[src/rtl/hamming_pkg.sv]
// Shared types and the Hamming (7,4) encoder for the codeword transmit scheduler.
package hamming_pkg;

  localparam int CW_W = 7;

  typedef enum logic [1:0] {IDLE, SEND_LO, SEND_HI} state_t;

  // Data bits sit at 6,5,4,2; parity bits at 0,1,3.
  function automatic logic [CW_W-1:0] ham74_enc(input logic [3:0] d);
    logic [CW_W-1:0] c;
    c[6] = d[3];
    c[5] = d[2];
    c[4] = d[1];
    c[2] = d[0];
    c[0] = c[6] ^ c[4] ^ c[2];
    c[1] = c[6] ^ c[5] ^ c[2];
    c[3] = c[6] ^ c[5] ^ c[4];
    return c;
  endfunction

endpackage

[src/rtl/hamming_tx_scheduler_rr_arbiter.sv]
// Combinational round-robin arbiter: first requester at or after ptr (modulo NUM_REQ) wins.
module rr_arbiter #(
  parameter  int NUM_REQ = 4,
  localparam int SRC_W   = $clog2(NUM_REQ)
) (
  input  logic [NUM_REQ-1:0] req,
  input  logic [SRC_W-1:0]   ptr,
  output logic [NUM_REQ-1:0] grant,
  output logic [SRC_W-1:0]   grant_idx,
  output logic               any
);

  logic [SRC_W-1:0] pos;

  // Scan from lowest priority to highest so the last hit is the winner.
  always_comb begin
    grant     = '0;
    grant_idx = '0;
    any       = 1'b0;
    pos       = '0;
    for (int k = NUM_REQ - 1; k >= 0; k--) begin
      pos = SRC_W'((int'(ptr) + k) % NUM_REQ);
      if (req[pos]) begin
        grant      = '0;
        grant[pos] = 1'b1;
        grant_idx  = pos;
        any        = 1'b1;
      end
    end
  end

endmodule

[src/rtl/hamming_tx_scheduler.sv]
// Round-robin byte scheduler feeding one Hamming (7,4) codeword stream, low nibble first.
// Optional error injection for verification is enabled by defining HAMMING_TX_ERR_INJ_EN.
module hamming_tx_scheduler
  import hamming_pkg::*;
#(
  parameter  int NUM_REQ = 4,
  localparam int SRC_W   = $clog2(NUM_REQ)
) (
  input  logic                 clk,
  input  logic                 rst_n,
`ifdef HAMMING_TX_ERR_INJ_EN
  input  logic                 inj_req,
  input  logic [2:0]           inj_pos,
  output logic                 inj_armed,
`endif
  input  logic [NUM_REQ-1:0]   req_valid,
  input  logic [NUM_REQ*8-1:0] req_data,
  output logic [NUM_REQ-1:0]   req_ready,
  output logic                 cw_valid,
  input  logic                 cw_ready,
  output logic [CW_W-1:0]      cw_data,
  output logic [SRC_W-1:0]     cw_src,
  output logic                 cw_last,
  output logic                 busy
);

  state_t           state_q;
  logic [SRC_W-1:0] ptr_q;
  logic [3:0]       hi_q;
  logic             cw_valid_q;
  logic [CW_W-1:0]  cw_data_q;
  logic [SRC_W-1:0] cw_src_q;
  logic             cw_last_q;

  logic [NUM_REQ-1:0] grant;
  logic [SRC_W-1:0]   grant_idx;
  logic               grant_any;
  logic               can_accept;
  logic               accept;
  logic [7:0]         win_byte;
  logic [SRC_W-1:0]   ptr_d;
  logic [CW_W-1:0]    flip_d;
  logic [CW_W-1:0]    cw_lo_d;
  logic [CW_W-1:0]    cw_hi_d;

  rr_arbiter #(.NUM_REQ(NUM_REQ)) u_arb (
    .req       (req_valid),
    .ptr       (ptr_q),
    .grant     (grant),
    .grant_idx (grant_idx),
    .any       (grant_any)
  );

  always_comb begin
    win_byte = '0;
    for (int i = 0; i < NUM_REQ; i++) begin
      if (grant[i]) win_byte = req_data[i*8 +: 8];
    end
  end

  // A new byte can enter while idle, or while the final codeword of the previous byte leaves.
  assign can_accept = (state_q == IDLE) || ((state_q == SEND_HI) && cw_ready);
  assign accept     = can_accept && grant_any && rst_n;
  assign req_ready  = (can_accept && rst_n) ? grant : '0;
  assign ptr_d      = (grant_idx == SRC_W'(NUM_REQ - 1)) ? '0 : grant_idx + 1'b1;
  assign cw_lo_d    = ham74_enc(win_byte[3:0]) ^ flip_d;
  assign cw_hi_d    = ham74_enc(hi_q) ^ flip_d;

  always_ff @(posedge clk or negedge rst_n) begin
    if (!rst_n) begin
      state_q    <= IDLE;
      ptr_q      <= '0;
      hi_q       <= '0;
      cw_valid_q <= 1'b0;
      cw_data_q  <= '0;
      cw_src_q   <= '0;
      cw_last_q  <= 1'b0;
    end else if (accept) begin
      state_q    <= SEND_LO;
      ptr_q      <= ptr_d;
      hi_q       <= win_byte[7:4];
      cw_valid_q <= 1'b1;
      cw_data_q  <= cw_lo_d;
      cw_src_q   <= grant_idx;
      cw_last_q  <= 1'b0;
    end else if ((state_q == SEND_LO) && cw_ready) begin
      state_q   <= SEND_HI;
      cw_data_q <= cw_hi_d;
      cw_last_q <= 1'b1;
    end else if ((state_q == SEND_HI) && cw_ready) begin
      state_q    <= IDLE;
      cw_valid_q <= 1'b0;
      cw_last_q  <= 1'b0;
    end
  end

`ifdef HAMMING_TX_ERR_INJ_EN
  logic       inj_armed_q;
  logic       inj_applied_q;
  logic [2:0] inj_pos_q;
  logic       load;
  logic       hs;
  logic       flip_en;
  logic [2:0] flip_pos;

  assign load     = accept || ((state_q == SEND_LO) && cw_ready);
  assign hs       = cw_valid_q && cw_ready;
  assign flip_pos = inj_req ? inj_pos : inj_pos_q;
  assign flip_en  = load && (inj_req || (inj_armed_q && !inj_applied_q));
  assign flip_d   = (flip_en && (flip_pos != 3'd7)) ? (CW_W'(1) << flip_pos) : '0;

  // applied marks that the word now in the output register carries the flip.
  always_ff @(posedge clk or negedge rst_n) begin
    if (!rst_n) begin
      inj_armed_q   <= 1'b0;
      inj_applied_q <= 1'b0;
      inj_pos_q     <= '0;
    end else if (inj_req) begin
      inj_armed_q   <= 1'b1;
      inj_pos_q     <= inj_pos;
      inj_applied_q <= load;
    end else if (flip_en) begin
      inj_applied_q <= 1'b1;
    end else if (hs && inj_applied_q) begin
      inj_armed_q   <= 1'b0;
      inj_applied_q <= 1'b0;
    end
  end

  assign inj_armed = inj_armed_q;
`else
  assign flip_d = '0;
`endif

  assign cw_valid = cw_valid_q;
  assign cw_data  = cw_data_q;
  assign cw_src   = cw_src_q;
  assign cw_last  = cw_last_q;
  assign busy     = (state_q != IDLE);

endmodule

[config.mk]
export PLATFORM = asap7
export DESIGN_NAME = hamming_tx_scheduler
export DESIGN_NICKNAME = d
export VERILOG_FILES = /design/src/rtl/hamming_pkg.sv /design/src/rtl/hamming_tx_scheduler_rr_arbiter.sv /design/src/rtl/hamming_tx_scheduler.sv
export SDC_FILE = /design/constraint.sdc
export NUM_CORES = 1
export LEC_CHECK = 0
export BUFFER_PORTS_ARGS = -buffer_cell BUFx4_ASAP7_75t_R
export CAP_MARGIN = 20
export CORE_ASPECT_RATIO = 0.6
export CORE_UTILIZATION = 43
export CORNER = TC
export CTS_CLUSTER_SIZE = 8
export DETAILED_ROUTE_END_ITERATION = 10
export PLACE_DENSITY = 0.73
export SYNTH_ARGS = -nofsm -noshare
export SYNTH_HDL_FRONTEND = slang
export SYNTH_HIERARCHICAL = 1
export SYNTH_MINIMUM_KEEP_SIZE = 0
export SYNTH_SLANG_ARGS = --single-unit
[constraint.sdc]
# times in ps, capacitances in fF
create_clock -name clk -period 1170 [get_ports clk]
set_input_delay 234 -clock clk [delete_from_list [all_inputs] [get_ports clk]]
set_output_delay 234 -clock clk [all_outputs]
set_load 5 [all_outputs]
[asap7_excerpts/config.mk]
# Some lines of asap7/config.mk
# The design's config.mk overrides what is set with ?=.
export DONT_USE_CELLS          = *x1p*_ASAP7* *xp*_ASAP7*
export DONT_USE_CELLS          += SDF* ICG*
export IO_PLACER_H             ?= M4
export IO_PLACER_V             ?= M5
export MIN_ROUTING_LAYER       ?= M2
export MIN_CLK_ROUTING_LAYER   ?= M4
export MAX_ROUTING_LAYER       ?= M7
[asap7_excerpts/tech.lef]
# Some lines of asap7/lef/asap7_tech_1x_201209.lef
LAYER M2
  TYPE ROUTING ;
  DIRECTION HORIZONTAL ;
  WIDTH 0.018 ;
  PITCH 0.045 0.036 ;
END M2
LAYER M3
  TYPE ROUTING ;
  DIRECTION VERTICAL ;
  PITCH 0.036 ;
  WIDTH 0.018 ;
END M3
LAYER M4
  TYPE ROUTING ;
  DIRECTION HORIZONTAL ;
  PITCH 0.048 ;
  WIDTH 0.024 ;
END M4
LAYER M5
  TYPE ROUTING ;
  DIRECTION VERTICAL ;
  PITCH 0.048 ;
  WIDTH 0.024 ;
END M5
LAYER M6
  TYPE ROUTING ;
  DIRECTION HORIZONTAL ;
  PITCH 0.064 ;
  WIDTH 0.032 ;
END M6
LAYER M7
  TYPE ROUTING ;
  DIRECTION VERTICAL ;
  PITCH 0.064 ;
  WIDTH 0.032 ;
  TYPE ROUTING ;
  DIRECTION VERTICAL ;
END M7
# Some lines of asap7/lef/asap7sc7p5t_28_R_1x_220121a.lef
SITE asap7sc7p5t
  CLASS CORE ;
  SIZE 0.054 BY 0.270 ;
END asap7sc7p5t
[asap7_excerpts/setRC.tcl]
# Some lines of asap7/setRC.tcl
# kohm/um and fF/um, for estimates until the routed wires are extracted.
set_layer_rc -layer M2 -resistance 4.62311E-02 -capacitance 1.84542E-01
set_layer_rc -layer M3 -resistance 3.63251E-02 -capacitance 1.53955E-01
set_layer_rc -layer M4 -resistance 2.03083E-02 -capacitance 1.89434E-01
set_layer_rc -layer M5 -resistance 1.93005E-02 -capacitance 1.71593E-01
set_layer_rc -layer M6 -resistance 1.18619E-02 -capacitance 1.76146E-01
set_layer_rc -layer M7 -resistance 1.25311E-02 -capacitance 1.47030E-01
set_wire_rc -signal -resistance 3.23151E-02 -capacitance 1.73323E-01
set_wire_rc -clock -resistance 5.13971E-02 -capacitance 1.44549E-01
[asap7_excerpts/cells.lib]
/* Excerpt of the cell library that the flow read, with its values unchanged. Cells: for some kinds
   of gate, the type with the most total area after synthesis of run 1. It also covers part of the
   worst setup path after synthesis of run 1. Some of that path's arcs have their delay table, with
   only the index points near the path's slews and loads. Of an arc's conditions, only those that
   set its delay on the path are kept. Units and nominal conditions, the same in each file, are
   given once. Other cells, attributes and tables are omitted. */
/* asap7/lib/NLDM/asap7sc7p5t_AO_RVT_TT_nldm_211120.lib.gz */
library (asap7sc7p5t_AO_RVT_TT_nldm_211120) {
  delay_model : table_lookup;
  capacitive_load_unit (1,ff);
  leakage_power_unit : "1pW";
  time_unit : "1ps";
  voltage_unit : "1V";
  nom_temperature : 25;
  nom_voltage : 0.7;
  operating_conditions (PVT_0P7V_25C) {
    process : 1;
    temperature : 25;
    voltage : 0.7;
  }
  lu_table_template (delay_template_7x7_x1) {
    variable_1 : input_net_transition;
    variable_2 : total_output_net_capacitance;
  }
  cell (AO21x1_ASAP7_75t_R) {
    area : 0.08748;
    leakage_power () {
      value : 121.333;
    }
    pin (Y) {
      direction : output;
      function : "(A1 * A2) + (B)";
      max_capacitance : 46.08;
      timing () {
        related_pin : "A2";
        timing_sense : positive_unate;
        timing_type : combinational;
        cell_fall (delay_template_7x7_x1) {
          index_1 ("5, 10, 20, 40");
          index_2 ("0.72, 1.44");
          values ( \
            "18.8993, 21.9158", \
            "20.3209, 23.341", \
            "23.3386, 26.3504", \
            "28.2761, 31.4172" \
          );
        }
      }
    }
    pin (A1) {
      direction : input;
      capacitance : 0.556025;
      rise_capacitance : 0.556025;
      fall_capacitance : 0.547479;
    }
    pin (A2) {
      direction : input;
      capacitance : 0.57002;
      rise_capacitance : 0.57002;
      fall_capacitance : 0.56961;
    }
    pin (B) {
      direction : input;
      capacitance : 0.570737;
      rise_capacitance : 0.56451;
      fall_capacitance : 0.570737;
    }
  }
}
/* asap7/lib/NLDM/asap7sc7p5t_INVBUF_RVT_TT_nldm_220122.lib.gz */
library (asap7sc7p5t_INVBUF_RVT_TT_nldm_211120) {
  lu_table_template (delay_template_7x7_x1) {
    variable_1 : input_net_transition;
    variable_2 : total_output_net_capacitance;
  }
  cell (BUFx6f_ASAP7_75t_R) {
    area : 0.1458;
    pin (Y) {
      direction : output;
      function : "A";
      max_capacitance : 184.32;
      timing () {
        related_pin : "A";
        timing_sense : positive_unate;
        timing_type : combinational;
        cell_fall (delay_template_7x7_x1) {
          index_1 ("10, 20, 40");
          index_2 ("5.76, 11.52, 23.04");
          values ( \
            "19.9362, 23.7036, 30.4251", \
            "23.4789, 27.2467, 33.9522", \
            "29.6023, 33.501, 40.2615" \
          );
        }
      }
    }
    pin (A) {
      direction : input;
      capacitance : 1.20287;
      rise_capacitance : 1.20169;
      fall_capacitance : 1.20287;
    }
  }
  cell (BUFx8_ASAP7_75t_R) {
    area : 0.17496;
    pin (Y) {
      direction : output;
      function : "A";
      max_capacitance : 368.64;
      timing () {
        related_pin : "A";
        timing_sense : positive_unate;
        timing_type : combinational;
        cell_rise (delay_template_7x7_x1) {
          index_1 ("5, 10");
          index_2 ("5.76, 11.52");
          values ( \
            "22.736, 26.5747", \
            "24.4155, 28.2491" \
          );
        }
      }
    }
    pin (A) {
      direction : input;
      capacitance : 0.852045;
      rise_capacitance : 0.852045;
      fall_capacitance : 0.850973;
    }
  }
}
/* asap7/lib/NLDM/asap7sc7p5t_OA_RVT_TT_nldm_211120.lib.gz */
library (asap7sc7p5t_OA_RVT_TT_nldm_211120) {
  lu_table_template (delay_template_7x7_x1) {
    variable_1 : input_net_transition;
    variable_2 : total_output_net_capacitance;
  }
  cell (OA211x2_ASAP7_75t_R) {
    area : 0.11664;
    leakage_power () {
      value : 158.446;
    }
    pin (Y) {
      direction : output;
      function : "(A1 * B * C) + (A2 * B * C)";
      max_capacitance : 92.16;
      timing () {
        related_pin : "B";
        timing_sense : positive_unate;
        timing_type : combinational;
        when : "(A1 * A2 * C)";
        cell_fall (delay_template_7x7_x1) {
          index_1 ("5, 10");
          index_2 ("2.88, 5.76");
          values ( \
            "39.0991, 45.5272", \
            "40.8781, 47.2683" \
          );
        }
      }
    }
    pin (A1) {
      direction : input;
      capacitance : 0.488092;
      rise_capacitance : 0.483123;
      fall_capacitance : 0.488092;
    }
    pin (A2) {
      direction : input;
      capacitance : 0.516908;
      rise_capacitance : 0.516651;
      fall_capacitance : 0.516908;
    }
    pin (B) {
      direction : input;
      capacitance : 0.393812;
      rise_capacitance : 0.393812;
      fall_capacitance : 0.387549;
    }
    pin (C) {
      direction : input;
      capacitance : 0.404454;
      rise_capacitance : 0.404454;
      fall_capacitance : 0.395856;
    }
  }
}
/* asap7/lib/NLDM/asap7sc7p5t_SEQ_RVT_TT_nldm_220123.lib */
library (asap7sc7p5t_SEQ_RVT_TT_nldm_220123) {
  cell (DFFASRHQNx1_ASAP7_75t_R) {
    area : 0.37908;
    leakage_power () {
      value : 288.555;
    }
    pin (QN) {
      direction : output;
      function : "IQN";
      max_capacitance : 46.08;
    }
    pin (CLK) {
      direction : input;
      capacitance : 0.462899;
      rise_capacitance : 0.462899;
      fall_capacitance : 0.461096;
    }
    pin (D) {
      direction : input;
      capacitance : 0.561679;
      rise_capacitance : 0.561679;
      fall_capacitance : 0.558755;
    }
    pin (RESETN) {
      direction : input;
      capacitance : 0.73979;
      rise_capacitance : 0.73979;
      fall_capacitance : 0.737324;
    }
    pin (SETN) {
      direction : input;
      capacitance : 1.07945;
      rise_capacitance : 1.07724;
      fall_capacitance : 1.07945;
    }
    ff (IQN,IQNN) {
      clear : "!SETN";
      clocked_on : "CLK";
      next_state : "!D";
      preset : "!RESETN";
    }
  }
}
/* asap7/lib/NLDM/asap7sc7p5t_SIMPLE_RVT_TT_nldm_211120.lib.gz */
library (asap7sc7p5t_SIMPLE_RVT_TT_nldm_211120) {
  lu_table_template (delay_template_7x7_x1) {
    variable_1 : input_net_transition;
    variable_2 : total_output_net_capacitance;
  }
  cell (AND2x2_ASAP7_75t_R) {
    area : 0.08748;
    pin (Y) {
      direction : output;
      function : "(A * B)";
      max_capacitance : 92.16;
      timing () {
        related_pin : "A";
        timing_sense : positive_unate;
        timing_type : combinational;
        cell_fall (delay_template_7x7_x1) {
          index_1 ("10, 20");
          index_2 ("2.88, 5.76, 11.52");
          values ( \
            "24.9537, 30.1952, 40.002", \
            "28.5315, 33.8085, 43.554" \
          );
        }
      }
    }
    pin (A) {
      direction : input;
      capacitance : 0.483326;
      rise_capacitance : 0.483326;
      fall_capacitance : 0.470103;
    }
    pin (B) {
      direction : input;
      capacitance : 0.526322;
      rise_capacitance : 0.526025;
      fall_capacitance : 0.526322;
    }
  }
  cell (NAND2x1_ASAP7_75t_R) {
    area : 0.08748;
    leakage_power () {
      value : 91.2355;
    }
    pin (Y) {
      direction : output;
      function : "(!A) + (!B)";
      max_capacitance : 46.08;
    }
    pin (A) {
      direction : input;
      capacitance : 0.990183;
      rise_capacitance : 0.990183;
      fall_capacitance : 0.953971;
    }
    pin (B) {
      direction : input;
      capacitance : 0.990331;
      rise_capacitance : 0.988843;
      fall_capacitance : 0.990331;
    }
  }
  cell (NAND2x2_ASAP7_75t_R) {
    area : 0.1458;
    pin (Y) {
      direction : output;
      function : "(!A) + (!B)";
      max_capacitance : 92.16;
      timing () {
        related_pin : "B";
        timing_sense : negative_unate;
        timing_type : combinational;
        cell_fall (delay_template_7x7_x1) {
          index_1 ("5, 10, 20, 40");
          index_2 ("1.44, 2.88, 5.76");
          values ( \
            "6.6907, 8.81824, 12.998", \
            "8.28015, 10.4692, 14.6821", \
            "10.3667, 13.2746, 17.8812", \
            "13.0418, 17.0663, 23.338" \
          );
        }
      }
    }
    pin (A) {
      direction : input;
      capacitance : 1.92205;
      rise_capacitance : 1.92205;
      fall_capacitance : 1.84754;
    }
    pin (B) {
      direction : input;
      capacitance : 2.03952;
      rise_capacitance : 2.03814;
      fall_capacitance : 2.03952;
    }
  }
}
The excerpt's cells in the synthesized netlist of run 1
{ "synth_cells_by_type": {"columns": ["cell", "count", "total_area_um2"], "rows": [
  ["DFFASRHQNx1", 18, 6.823],
  ["AO21x1", 20, 1.750],
  ["NAND2x1", 19, 1.662],
  ["OA211x2", 11, 1.283],
  ["AND2x2", 12, 1.050],
  ["BUFx6f", 3, 0.437],
  ["BUFx8", 1, 0.175],
  ["NAND2x2", 1, 0.146],
  ["types not in the excerpt (27)", 92, 9.390],
  ["all cells", 177, 22.716]
]} }

Worst setup path after synthesis of run 1, arc by arc
No wires, ideal clock.
{ "synth_path_start": {"path_type": "input port to output port", "port_arrival_ps": 234.0} }
{ "synth_arcs": {"columns": ["cell", "pins", "edge_in_out", "input_transition_ps", "fanout", "output_load_fF", "arc_delay_ps", "t_out_ps"], "rows": [
  ["BUFx8", "A -> Y", "rise -> rise", 0.0, 10, 8.92, 23.2, 257.2],
  ["NAND2x2", "B -> Y", "rise -> fall", 17.3, 2, 1.14, 9.2, 266.4],
  ["AO21x1", "A2 -> Y", "fall -> fall", 10.1, 1, 0.39, 19.0, 285.4],
  ["OA211x2", "B -> Y", "fall -> fall", 8.3, 2, 3.25, 41.1, 326.5],
  ["BUFx6f", "A -> Y", "fall -> fall", 21.7, 10, 6.34, 24.4, 350.8],
  ["AND2x2", "A -> Y", "fall -> fall", 12.1, 1, 5.00, 29.6, 380.4]
]} }
{ "synth_path_end": {"t_arrival_ps": 380.4, "required_ps": 936.0, "path_slack_ps": 555.6} }

==> summary by stage, run 1 <==
Outcome
The run finished with clean final reports.

Yosys
The number of standard cells after synthesis is 177. The most used standard cell by instance count after synthesis is INVx1_ASAP7_75t_R. The number of distinct library cell variants in the gate-level netlist after synthesis is 35. The fraction of synthesis flops using an asynchronous set or reset pin is 100%. Synthesis inferred 18 register bits.

The commonest cells after synthesis are INVx1_ASAP7_75t_R (26), AO21x1_ASAP7_75t_R (20), NAND2x1_ASAP7_75t_R (19). The sequential cell area fraction in the yosys report is 30.0%. During synthesis, Yosys emitted a total of 33 warnings.

The cell taking the most area after synthesis is DFFASRHQNx1_ASAP7_75t_R. The combined area of all synthesized cells is 22.7 um^2. The main flop type after synthesis is DFFASRHQNx1_ASAP7_75t_R.

The average cell area after synthesis is 0.128 um^2. The area share of the largest cell type after synthesis is 30.0%. Sorting the synthesized cells by area gives the leading types as DFFASRHQNx1_ASAP7_75t_R (30%), AO21x1_ASAP7_75t_R (7.7%), NAND2x1_ASAP7_75t_R (7.3%).

Worst setup path
The largest individual stage delay along the critical path comes from the cell OA211x2_ASAP7_75t_R. The critical path's top delay family is compound AO/OA/AOI/OAI gates. Across all register-to-register paths, the minimum setup slack is 740 ps.

The critical path is of the primary input to primary output type. The worst endpoint data arrival time is 418 ps. The number of buffers and inverters on the critical path is 3. The cell that appears most often on the critical path is BUFx4_ASAP7_75t_R. The delay of the slowest cell on the worst path is 53 ps.

The signal on the critical path passes through BUFx4, INVx1, AO21x1, OA211x2, AND2x2, BUFx4. STA puts the critical path data required time at 936 ps. STA classifies the critical path endpoint as a primary output. The critical path launch point type is a primary input. The largest fanout on the critical path is 11.

Layout
The number of antenna diodes in the final layout is 0. For this run, the share of the core covered by cells in the final layout is 58.0%. The post-layout instance count excluding filler cells is 282. In the final layout, the share of cells above drive strength 1 is 47.1%. The area used by multi-input combinational logic is 13.3 um^2.

The filler cells instantiated in the layout total 285. Compared with the post-synthesis result, the final layout area differs by 28.9%. In the final design database the tool counted 282 nets. After routing the design area is 29.3 um^2. The flip-flop and latch area is 6.82 um^2.

Global route
In the global route stage, M4 resource usage came out at 5.55%. The first global-routing pass estimated 789 um of wire. The maximum number of pins on one net before global-route repair is 21. The combined global-route utilization of all metal layers is 7.09%. The M3 global-route usage is 10.9%. The layer flagged by global routing as most heavily used is M2. The remaining global-route overflow is 0.

Global routing consumed, on the M2 layer, 17.0% of the routing resources. The via count of the first global-routing pass is 1697.

Timing
Once routing completed, OpenROAD measured the worst setup slack at 518 ps. Setup repair after global routing left no endpoint under its margin. The post-route clock period utilization is 55.7%. The final-layout worst hold slack is 59.9 ps. The post-route minimum period is 652 ps. The post-route clock skew is 4.82 ps. The setup TNS is 0 ps. Setup violations remaining at the end of the flow were counted as 0. The number of pins exceeding their max-slew limit in the final report was 0.

The transition at the pin with the smallest max-transition slack is 182 ps. The maximum frequency from static timing analysis is 1.53 GHz. The normalized max-slew margin is 43.3%. The count of endpoints failing hold in the final timing report came to 0.

Clock tree
The CTS H-tree depth is 1. Post-CTS timing repair inserted 0 buffers for setup. The clock tree from TritonCTS is done. For this design, the CTS-stage hold fixing added 0 buffers.

After clock tree synthesis, the repair step resized 0 gates. After clock tree synthesis, the clock-pin slew on the worst setup and hold paths is 30 ps. Clock tree synthesis inserted a total of 3 buffers.

In this run the clock root is driven by a BUFx2_ASAP7_75t_R. The total number of clock tree sinks is 18. The maximum count of clock buffers along a single path is 2. At the later pin of the worst-skew pair, clock insertion delay measures 46 ps.

Pwr
Dividing total power by cell area gives a power density of 5660 mW/mm^2. The final total power is 0.166 mW. IR analysis of the VDD net gives a maximum drop of 2.00 mV. The analysis attributes to cell leakage a power of 21.8 nW.

Hold path
The min-delay analysis places its worst path in the category flip-flop to flip-flop.

Place
Summing all placed instances gives a cell area of 28.9 um^2. The number of placed instances, taps included, is 278. The count of input and output buffers is 54.

OpenSTA, run right after detailed placement, puts the worst setup slack at 520 ps. Summed over all nets, the half-perimeter wirelength after detailed placement is 392 um. The routability congestion estimate from global placement is 0.521.

Floorplan
Measured along the x axis, the die boundary spans 11.4 um. The placeable core area is 50.4 um^2. The floorplan step set the die height to 7.63 um. The floorplan row count is 20. The die covers 86.9 um^2. Pin placement for this block handled 55 I/O pins. The starting density of the core is 45.0%.

Detailed routing
The routed layout has 1755 vias. The final routed wire length divided by cell count is 1.68 um. The routed design has 475 um of wire. The average vias per placed instance is 6.22. The first detailed-routing pass took 3 iterations.

In the routed design, unresolved DRC markers number 0. In this run the remaining antenna-violating nets after routing total 0. The detailed router finished its first iteration with 40 violations.

Job
The number of violations of the max-capacitance limit is 0.
## metal layers
layer	share of wire (%)	wire (um)
M7	0	0
M6	0	0
M5	2.5	12
M4	19	89
M3	38	179
M2	41	194
## where the power goes
group	internal, mW	leakage (nW)	switching, mW
clock network	0.00550	0.443	0.00556
logic	0.0612	18.1	0.0538
registers	0.0322	3.27	0.00747
total	0.0989	21.8	0.0668
## sequential cells by signal, summed over array words and instances, names as in the netlist
register / cells
cw_data: 7
hi_q: 4
cw_src: 2
ptr_q: 2
state_q: 2
cw_valid: 1
## cells by family after synthesis
group	count (synthesis)	share of synthesized area, %
compound gates	66	33.2
xor+xnor	11	7.96
buf+inv	38	11.2
flops	18	30.0
other cells	1	0.193
simple gates	43	17.4
## final timing paths
check	from	endpoint	cells past startpoint
max	req_valid[2]	req_ready[3]	6
min	ptr_q[0]	ptr_q[0]	1
max reg2reg	ptr_q[1]	cw_data[0]	11
min reg2reg	ptr_q[0]	ptr_q[0]	1
max in group asynchronous	rst_n	cw_src[0]	1
min in group asynchronous	rst_n	hi_q[0]	1
## cells in the final DEF (no fill, tap or decap), types with 2 or more instances in the layout
cell type and n:
AO221x2_ASAP7_75t_R 6, AOI21x1_ASAP7_75t_R 2, AOI22x1_ASAP7_75t_R 2, AO221x1_ASAP7_75t_R 6
OA211x2_ASAP7_75t_R 11, TIEHIx1_ASAP7_75t_R 18, OAI21x1_ASAP7_75t_R 5, BUFx4_ASAP7_75t_R 54
BUFx2_ASAP7_75t_R 3, XNOR2x1_ASAP7_75t_R 3, XOR2x2_ASAP7_75t_R 4, AO21x1_ASAP7_75t_R 20
OA21x2_ASAP7_75t_R 10, DFFASRHQNx1_ASAP7_75t_R 18, XNOR2x2_ASAP7_75t_R 4, AND3x1_ASAP7_75t_R 4
INVx1_ASAP7_75t_R 26, AND2x2_ASAP7_75t_R 12, NAND2x1_ASAP7_75t_R 19, OR3x1_ASAP7_75t_R 2
## final cells by class
cell class | instances | share of cell area (%)
Inverter | 28 | 4.43
Tap cell | 40 | 3.98
Tie cell | 18 | 2.69
Multi-Input combinational cell | 120 | 45.4
Timing Repair Buffer | 54 | 18.8
Clock buffer | 4 | 1.34
Sequential cell | 18 | 23.3
No activity file was read; power rests on OpenSTA's default activity.
==> run 2, diff against run 1 <==
- clock period: 1170 -> 620 ps (I/O delays scaled with it)
==> summary by stage, run 2 (synthesis results as in run 1) <==
Pwr
The final total power is 0.313 mW. Summed over all cells, the static leakage comes to 21.8 nW. For this design the ratio of total power to cell area is 10700 mW/mm^2.

IR analysis of the VDD net gives a maximum drop of 3.66 mV.

Worst setup path
STA classifies the critical path endpoint as a primary output. The critical path ends at req_ready[3]. For the worst setup path, the data arrival time is 326 ps. The critical path is of the flip-flop to primary output type. The delay of the slowest cell on the worst path is 62 ps. On the critical path, the stage with the largest delay is an instance of DFFASRHQNx1_ASAP7_75t_R.

The critical path data required time is 496 ps. The critical path launch point type is a flip-flop. Setup slack on the worst reg-to-reg path comes out at 191 ps. The endpoint identified for the worst register-to-register timing path is cw_data[1]. The number of cells on the worst reg-to-reg path is 11. The launch instance of the worst register-to-register path is ptr_q[1]. Along the worst path, the maximum fanout reaches 11. The startpoint of the worst setup timing path is ptr_q[1]. The signal on the critical path passes through INVx1, INVx5, NAND2x2, AO21x1, OA211x2, AND2x2, BUFx4.

Layout
In the final design database the tool counted 282 nets. The area used by multi-input combinational logic is 13.3 um^2. Leaving out fill and tap cells, the most frequent cell in the layout is BUFx4_ASAP7_75t_R. Counting the fill cells in the layout gives 283. In the final layout, flip-flops and latches occupy 6.82 um^2. The count of inserted antenna diode cells is 0. In the final layout, the share of cells above drive strength 1 is 47.1%. The flip-flop count of the largest register after layout is 7. Compared with the post-synthesis result, the final layout area differs by 28.9%.

Leaving out fill and tap cells, the most frequent cells in the layout are BUFx4_ASAP7_75t_R (54), INVx1_ASAP7_75t_R (26), AO21x1_ASAP7_75t_R (20).

Detailed routing
The count of routing violations after the opening detailed-route iteration is 74. In the routed layout, each cell is associated on average with a via count of 6.32. The via count of the routed design is 1783. Before antenna repair, the detailed router went through 5 iterations. The final routed wire length divided by cell count is 1.65 um.

In this run the remaining antenna-violating nets after routing total 0. The final wirelength is 464 um. In the routed design, unresolved DRC markers number 0.

Floorplan
Once the floorplan was initialized, standard cells occupied 45.0% of the core. The placeable core area is 50.4 um^2. The floorplan row count is 20. In this run the horizontal extent of the chip is 11.4 um.

The number of top-level design ports is 55. The die outline area is 86.9 um^2. The die outline height is 7.63 um.

Clock tree
The clock passes through at most 2 buffers. The clock input transition at the sequential cells of the worst setup and hold paths is 31 ps. The clock tree from TritonCTS is done. The buffer type at the clock tree root is BUFx2_ASAP7_75t_R.

Gates resized during post-CTS repair numbered 0. The number of clock buffers added by TritonCTS is 3. The total number of clock tree sinks is 18.

The hold buffer count at CTS is 0. In this run the number of H-tree levels came out at 1. Clock latency on the worst-skew pair, taken at its later pin, is 45 ps. Buffers added to address setup during post-CTS repair amount to 0.

Timing
The post-route clock period utilization is 72.7%. Setup violations remaining at the end of the flow were counted as 0. The post-route minimum period is 450 ps.

The post-route clock skew is 3.67 ps. The number of pins exceeding their max-slew limit in the final report came to 0. The count of endpoints failing hold in the final timing report was 0. Setup repair after global routing left no endpoint under its margin. The maximum frequency from static timing analysis is 2.22 GHz. The transition at the pin with the smallest max-transition slack is 182 ps. The normalized max-slew margin is 43.1%. Adding up every negative setup slack in the final design gives 0 ps.

Place
The count of input and output buffers is 54. The final HPWL from detailed placement is 383 um. The routability congestion estimate from global placement is 0.526.

Hold path
The class of the worst hold path is flip-flop to flip-flop. The count of cells along the worst hold path is 1.

Global route
The first-pass GRT wire length is 746 um. The via count of the first global-routing pass is 1567. Global routing used 6.68% of the available tracks. The remaining global-route overflow is 0. The maximum number of pins on one net before global-route repair is 21.

Job
The tool flagged a number of max-cap violations equal to 0.

Outcome
The run finished with clean final reports.
==> run 2: cell counts in the layout (fill, tap and decap cells not counted) <==
No cell type changed its count.
==> run 2: area by class of cell <==
class / count / share of cell area (%)
multi-input combinational: 120 / 45.4
timing repair buffer: 54 / 18.8
tap: 40 / 3.98
sequential: 18 / 23.3
tie: 18 / 2.69
inverter: 28 / 4.43
clock buffer: 4 / 1.34
==> run 2: layer usage <==
layer  wire, um  share of wire (%)  global-route usage (%)  vias to the layer above
M3          161                 35                    8.86                      166
M2          175                 38                    17.7                      891
M6            0                  0                       0                        0
M5           10                2.2                    1.78                        0
M4          117                 25                    5.36                       14
M7            0                  0                       0                        -
M1            -                  -                       -                      712
==> run 2: worst max-delay path, delay by kind of cell (launching register included) <==
| family | cells | cell delay [ps] |
|---|---|---|
| buf+inv | 3 | 105 |
| compound gates | 2 | 65 |
| simple gates | 2 | 44 |
| flops | 1 | 62 |
==> run 2: stage by stage <==
step           setup WS (ps)  std cells  hold slack, ps  util [%]  cell area, um^2
2_1_floorplan            193        194            56.2         -             23.5
3_3_place_gp             173        278            59.6      57.3             28.9
3_5_place_dp             171        278            58.8      57.3             28.9
4_1_cts                  170        282            58.5      58.0             29.3
5_1_grt                  157        282            59.7      58.0             29.3
6_report                 170        282            59.5      58.0             29.3
==> run 2: report_power, final <==
group | internal [mW] | switching, mW
sequential | 0.0607 | 0.0140
clock | 0.0104 | 0.0107
combinational | 0.116 | 0.102
==> run 2: worst min-delay path by stage <==
stage,from,to,slack [ps]
after floorplan,ptr_q[0],ptr_q[0],56
after global placement,ptr_q[0],ptr_q[0],60
after detailed placement,ptr_q[0],ptr_q[0],59
after CTS,ptr_q[0],ptr_q[0],59
after global routing,ptr_q[0],ptr_q[0],60
final,ptr_q[0],ptr_q[0],60
==> run 3, diff against run 2 <==
- PLACE_DENSITY: 0.73 -> 0.76
- clock period: 620 -> 395 ps (I/O delays scaled with it)
==> summary by stage, run 3 (synthesis results as in run 1) <==
Place
The count of input and output buffers is 54. The congestion estimate from routability-driven global placement came to 0.531. The instance count after placement with tap cells included is 285.

The placed instances occupy a cell area of 29.6 um^2. The worst setup slack before clock tree synthesis is 10.8 ps. The HPWL after detailed placement is 393 um.

Clock tree
The total of cells resized after clock tree synthesis is 0. The clock passes through at most 2 buffers. The hold buffer count at CTS is 0. The buffer type at the clock tree root is BUFx2_ASAP7_75t_R. TritonCTS built the clock tree. The number of buffers added for setup after CTS is 0. At the later pin of the worst-skew pair, clock insertion delay measures 46 ps. The clock input transition at the sequential cells of the worst setup and hold paths is 33 ps. The CTS H-tree depth is 1. The total number of clock tree sinks is 18. The number of clock buffers added by TritonCTS is 3.

Worst setup path
Along the worst path, the maximum fanout reaches 10. The largest single stage delay on the critical path is 65 ps. Among all stages on the critical path, the largest delay is contributed by DFFASRHQNx1_ASAP7_75t_R. Counting stages on the worst path, the most repeated cell is AND2x2_ASAP7_75t_R. The worst setup path is launched from a flip-flop. The critical path is of the flip-flop to primary output type. STA classifies the critical path endpoint as a primary output. Walking the worst path, the cells encountered are INVx2, BUFx4f, OA22x2, OAI22x1, AND2x2, BUFx3, AND2x2, BUFx4. STA puts the critical path data required time at 316 ps. For the worst setup path, the data arrival time is 304 ps.

Global route
For this run the aggregate overflow at the end of global routing stands at 0. The via count of the first global-routing pass is 1642. The combined global-route utilization of all metal layers is 7.04%.

The maximum number of pins on one net before global-route repair is 20. The first global-routing pass estimated 783 um of wire.

Floorplan
In this run the vertical extent of the chip is 7.63 um. Row generation in the floorplan step produced 20 rows. For this configuration, the core starts out at a cell density of 45.0%.

55 I/O pins were placed. The die outline area is 86.9 um^2. The placeable core area is 50.4 um^2. The horizontal extent of the die is 11.4 um.

Timing
The count of endpoints failing hold in the final timing report is 0. In the finished design, the share of the clock period the worst path needs comes to 96.9%. After layout, the worst setup slack is 12.4 ps. Based on the critical path, the design can be clocked at up to 2.61 GHz. The final-layout worst hold slack is 31.6 ps. The post-route minimum period is 383 ps. The final number of setup-violating endpoints is 0.

Setup repair after global routing left no endpoint under its margin. The number of pins exceeding their max-slew limit in the final report is 0. On the final layout, the worst clock skew is 4.02 ps. For the final routed database, the setup TNS stands at 0 ps. The normalized max-slew margin is 79.9%. At the pin with the least slew margin, the transition time is 64.4 ps.

Detailed routing
Using the TritonRoute via totals, the vias-per-cell ratio works out to 6.36. The final wirelength is 488 um. The final routed wire length divided by cell count is 1.69 um. The pre-antenna-repair detailed-routing pass consisted of 5 iterations.

The amount of wire on M4 after detailed routing is 92 um. In the routed design, unresolved DRC markers number 0. In this run the remaining antenna-violating nets after routing total 0.

The count of routing violations after the opening detailed-route iteration is 26. The M3 routed wirelength is 183 um. The detailed router placed 1837 vias in this run. For this block, wires on M2 add up to 197 um.

Layout
The number of nets at the end of the flow is 289. The post-layout instance count excluding filler cells is 289. The final core utilization is 59.5%. In the layout the commonest cells are BUFx4_ASAP7_75t_R (54), INVx1_ASAP7_75t_R (25), AO21x1_ASAP7_75t_R (20). From synthesis to final layout, the design area changed by 32.0%. The final cell area excluding filler cells is 30.0 um^2.

Cells with a size suffix above 1 make up 49.0% of the layout. The library cell used most frequently in the layout, excluding fill and tap cells, is BUFx4_ASAP7_75t_R. The register with the most flip-flops in the layout has 7 of them. The count of inserted antenna diode cells is 0.

Pwr
The final total power is 0.507 mW. Summed over all cells, the static leakage comes to 23.0 nW. The worst-case vdd ir drop is 5.87 mV.

Dividing total power by cell area gives a power density of 16900 mW/mm^2.

Outcome
The flow ran to the end, and the final reports show no timing, DRC or antenna violations.

Job
Across the run, the number of max-cap violations was 0.

Hold path
The class of the worst hold path is primary input to asynchronous set/reset pin.
==> run 3: changes by cell type in the layout (fill, tap and decap cells not counted), sizes merged <==
| cell | delta |
|---|---|
| BUF | +7 |
==> run 3: report_power, final <==
part	total (mW)	internal, mW	switching, mW
combinational	0.356	0.191	0.165
sequential	0.117	0.0953	0.0222
clock	0.0335	0.0163	0.0172
total	0.507	0.302	0.205
==> run 3: final cells by class <==
cell class / instances / area (um^2)
timing repair buffer: 61 / 6.21
multi-input combinational: 120 / 13.3
tap: 40 / 1.17
inverter: 28 / 1.31
sequential: 18 / 6.82
clock buffer: 4 / 0.394
tie: 18 / 0.787
fill: 296 / 20.5
==> run 3: layer usage <==
metal / vias up / GRT usage, % / share of wire (%)
M1: 728 / - / -
M2: 952 / 18.5 / 40
M3: 143 / 10.2 / 38
M4: 14 / 4.65 / 19
M5: 0 / 1.98 / 2.9
M6: 0 / 0 / 0
M7: - / 0 / 0
==> run 3: worst paths after layout <==
kind                       startpoint      endpoint  slack [ps]  depth (start not counted)
setup reg to reg             ptr_q[1]    cw_data[0]          20                         11
min in group clk             ptr_q[0]      ptr_q[0]          57                          1
hold reg to reg              ptr_q[0]      ptr_q[0]          57                          1
max in group asynchronous       rst_n    cw_data[1]         343                          1
setup / recovery             ptr_q[1]  req_ready[2]          12                          8
hold / removal                  rst_n      cw_valid          32                          1
==> run 3: worst max-delay path, delay by kind of cell (launching register included) <==
family                 cells  cell delay [ps]
AND/OR/NAND/NOR            2               48
buffers and inverters      4              103
AO/OA/AOI/OAI              2               38
flip-flops                 1               65
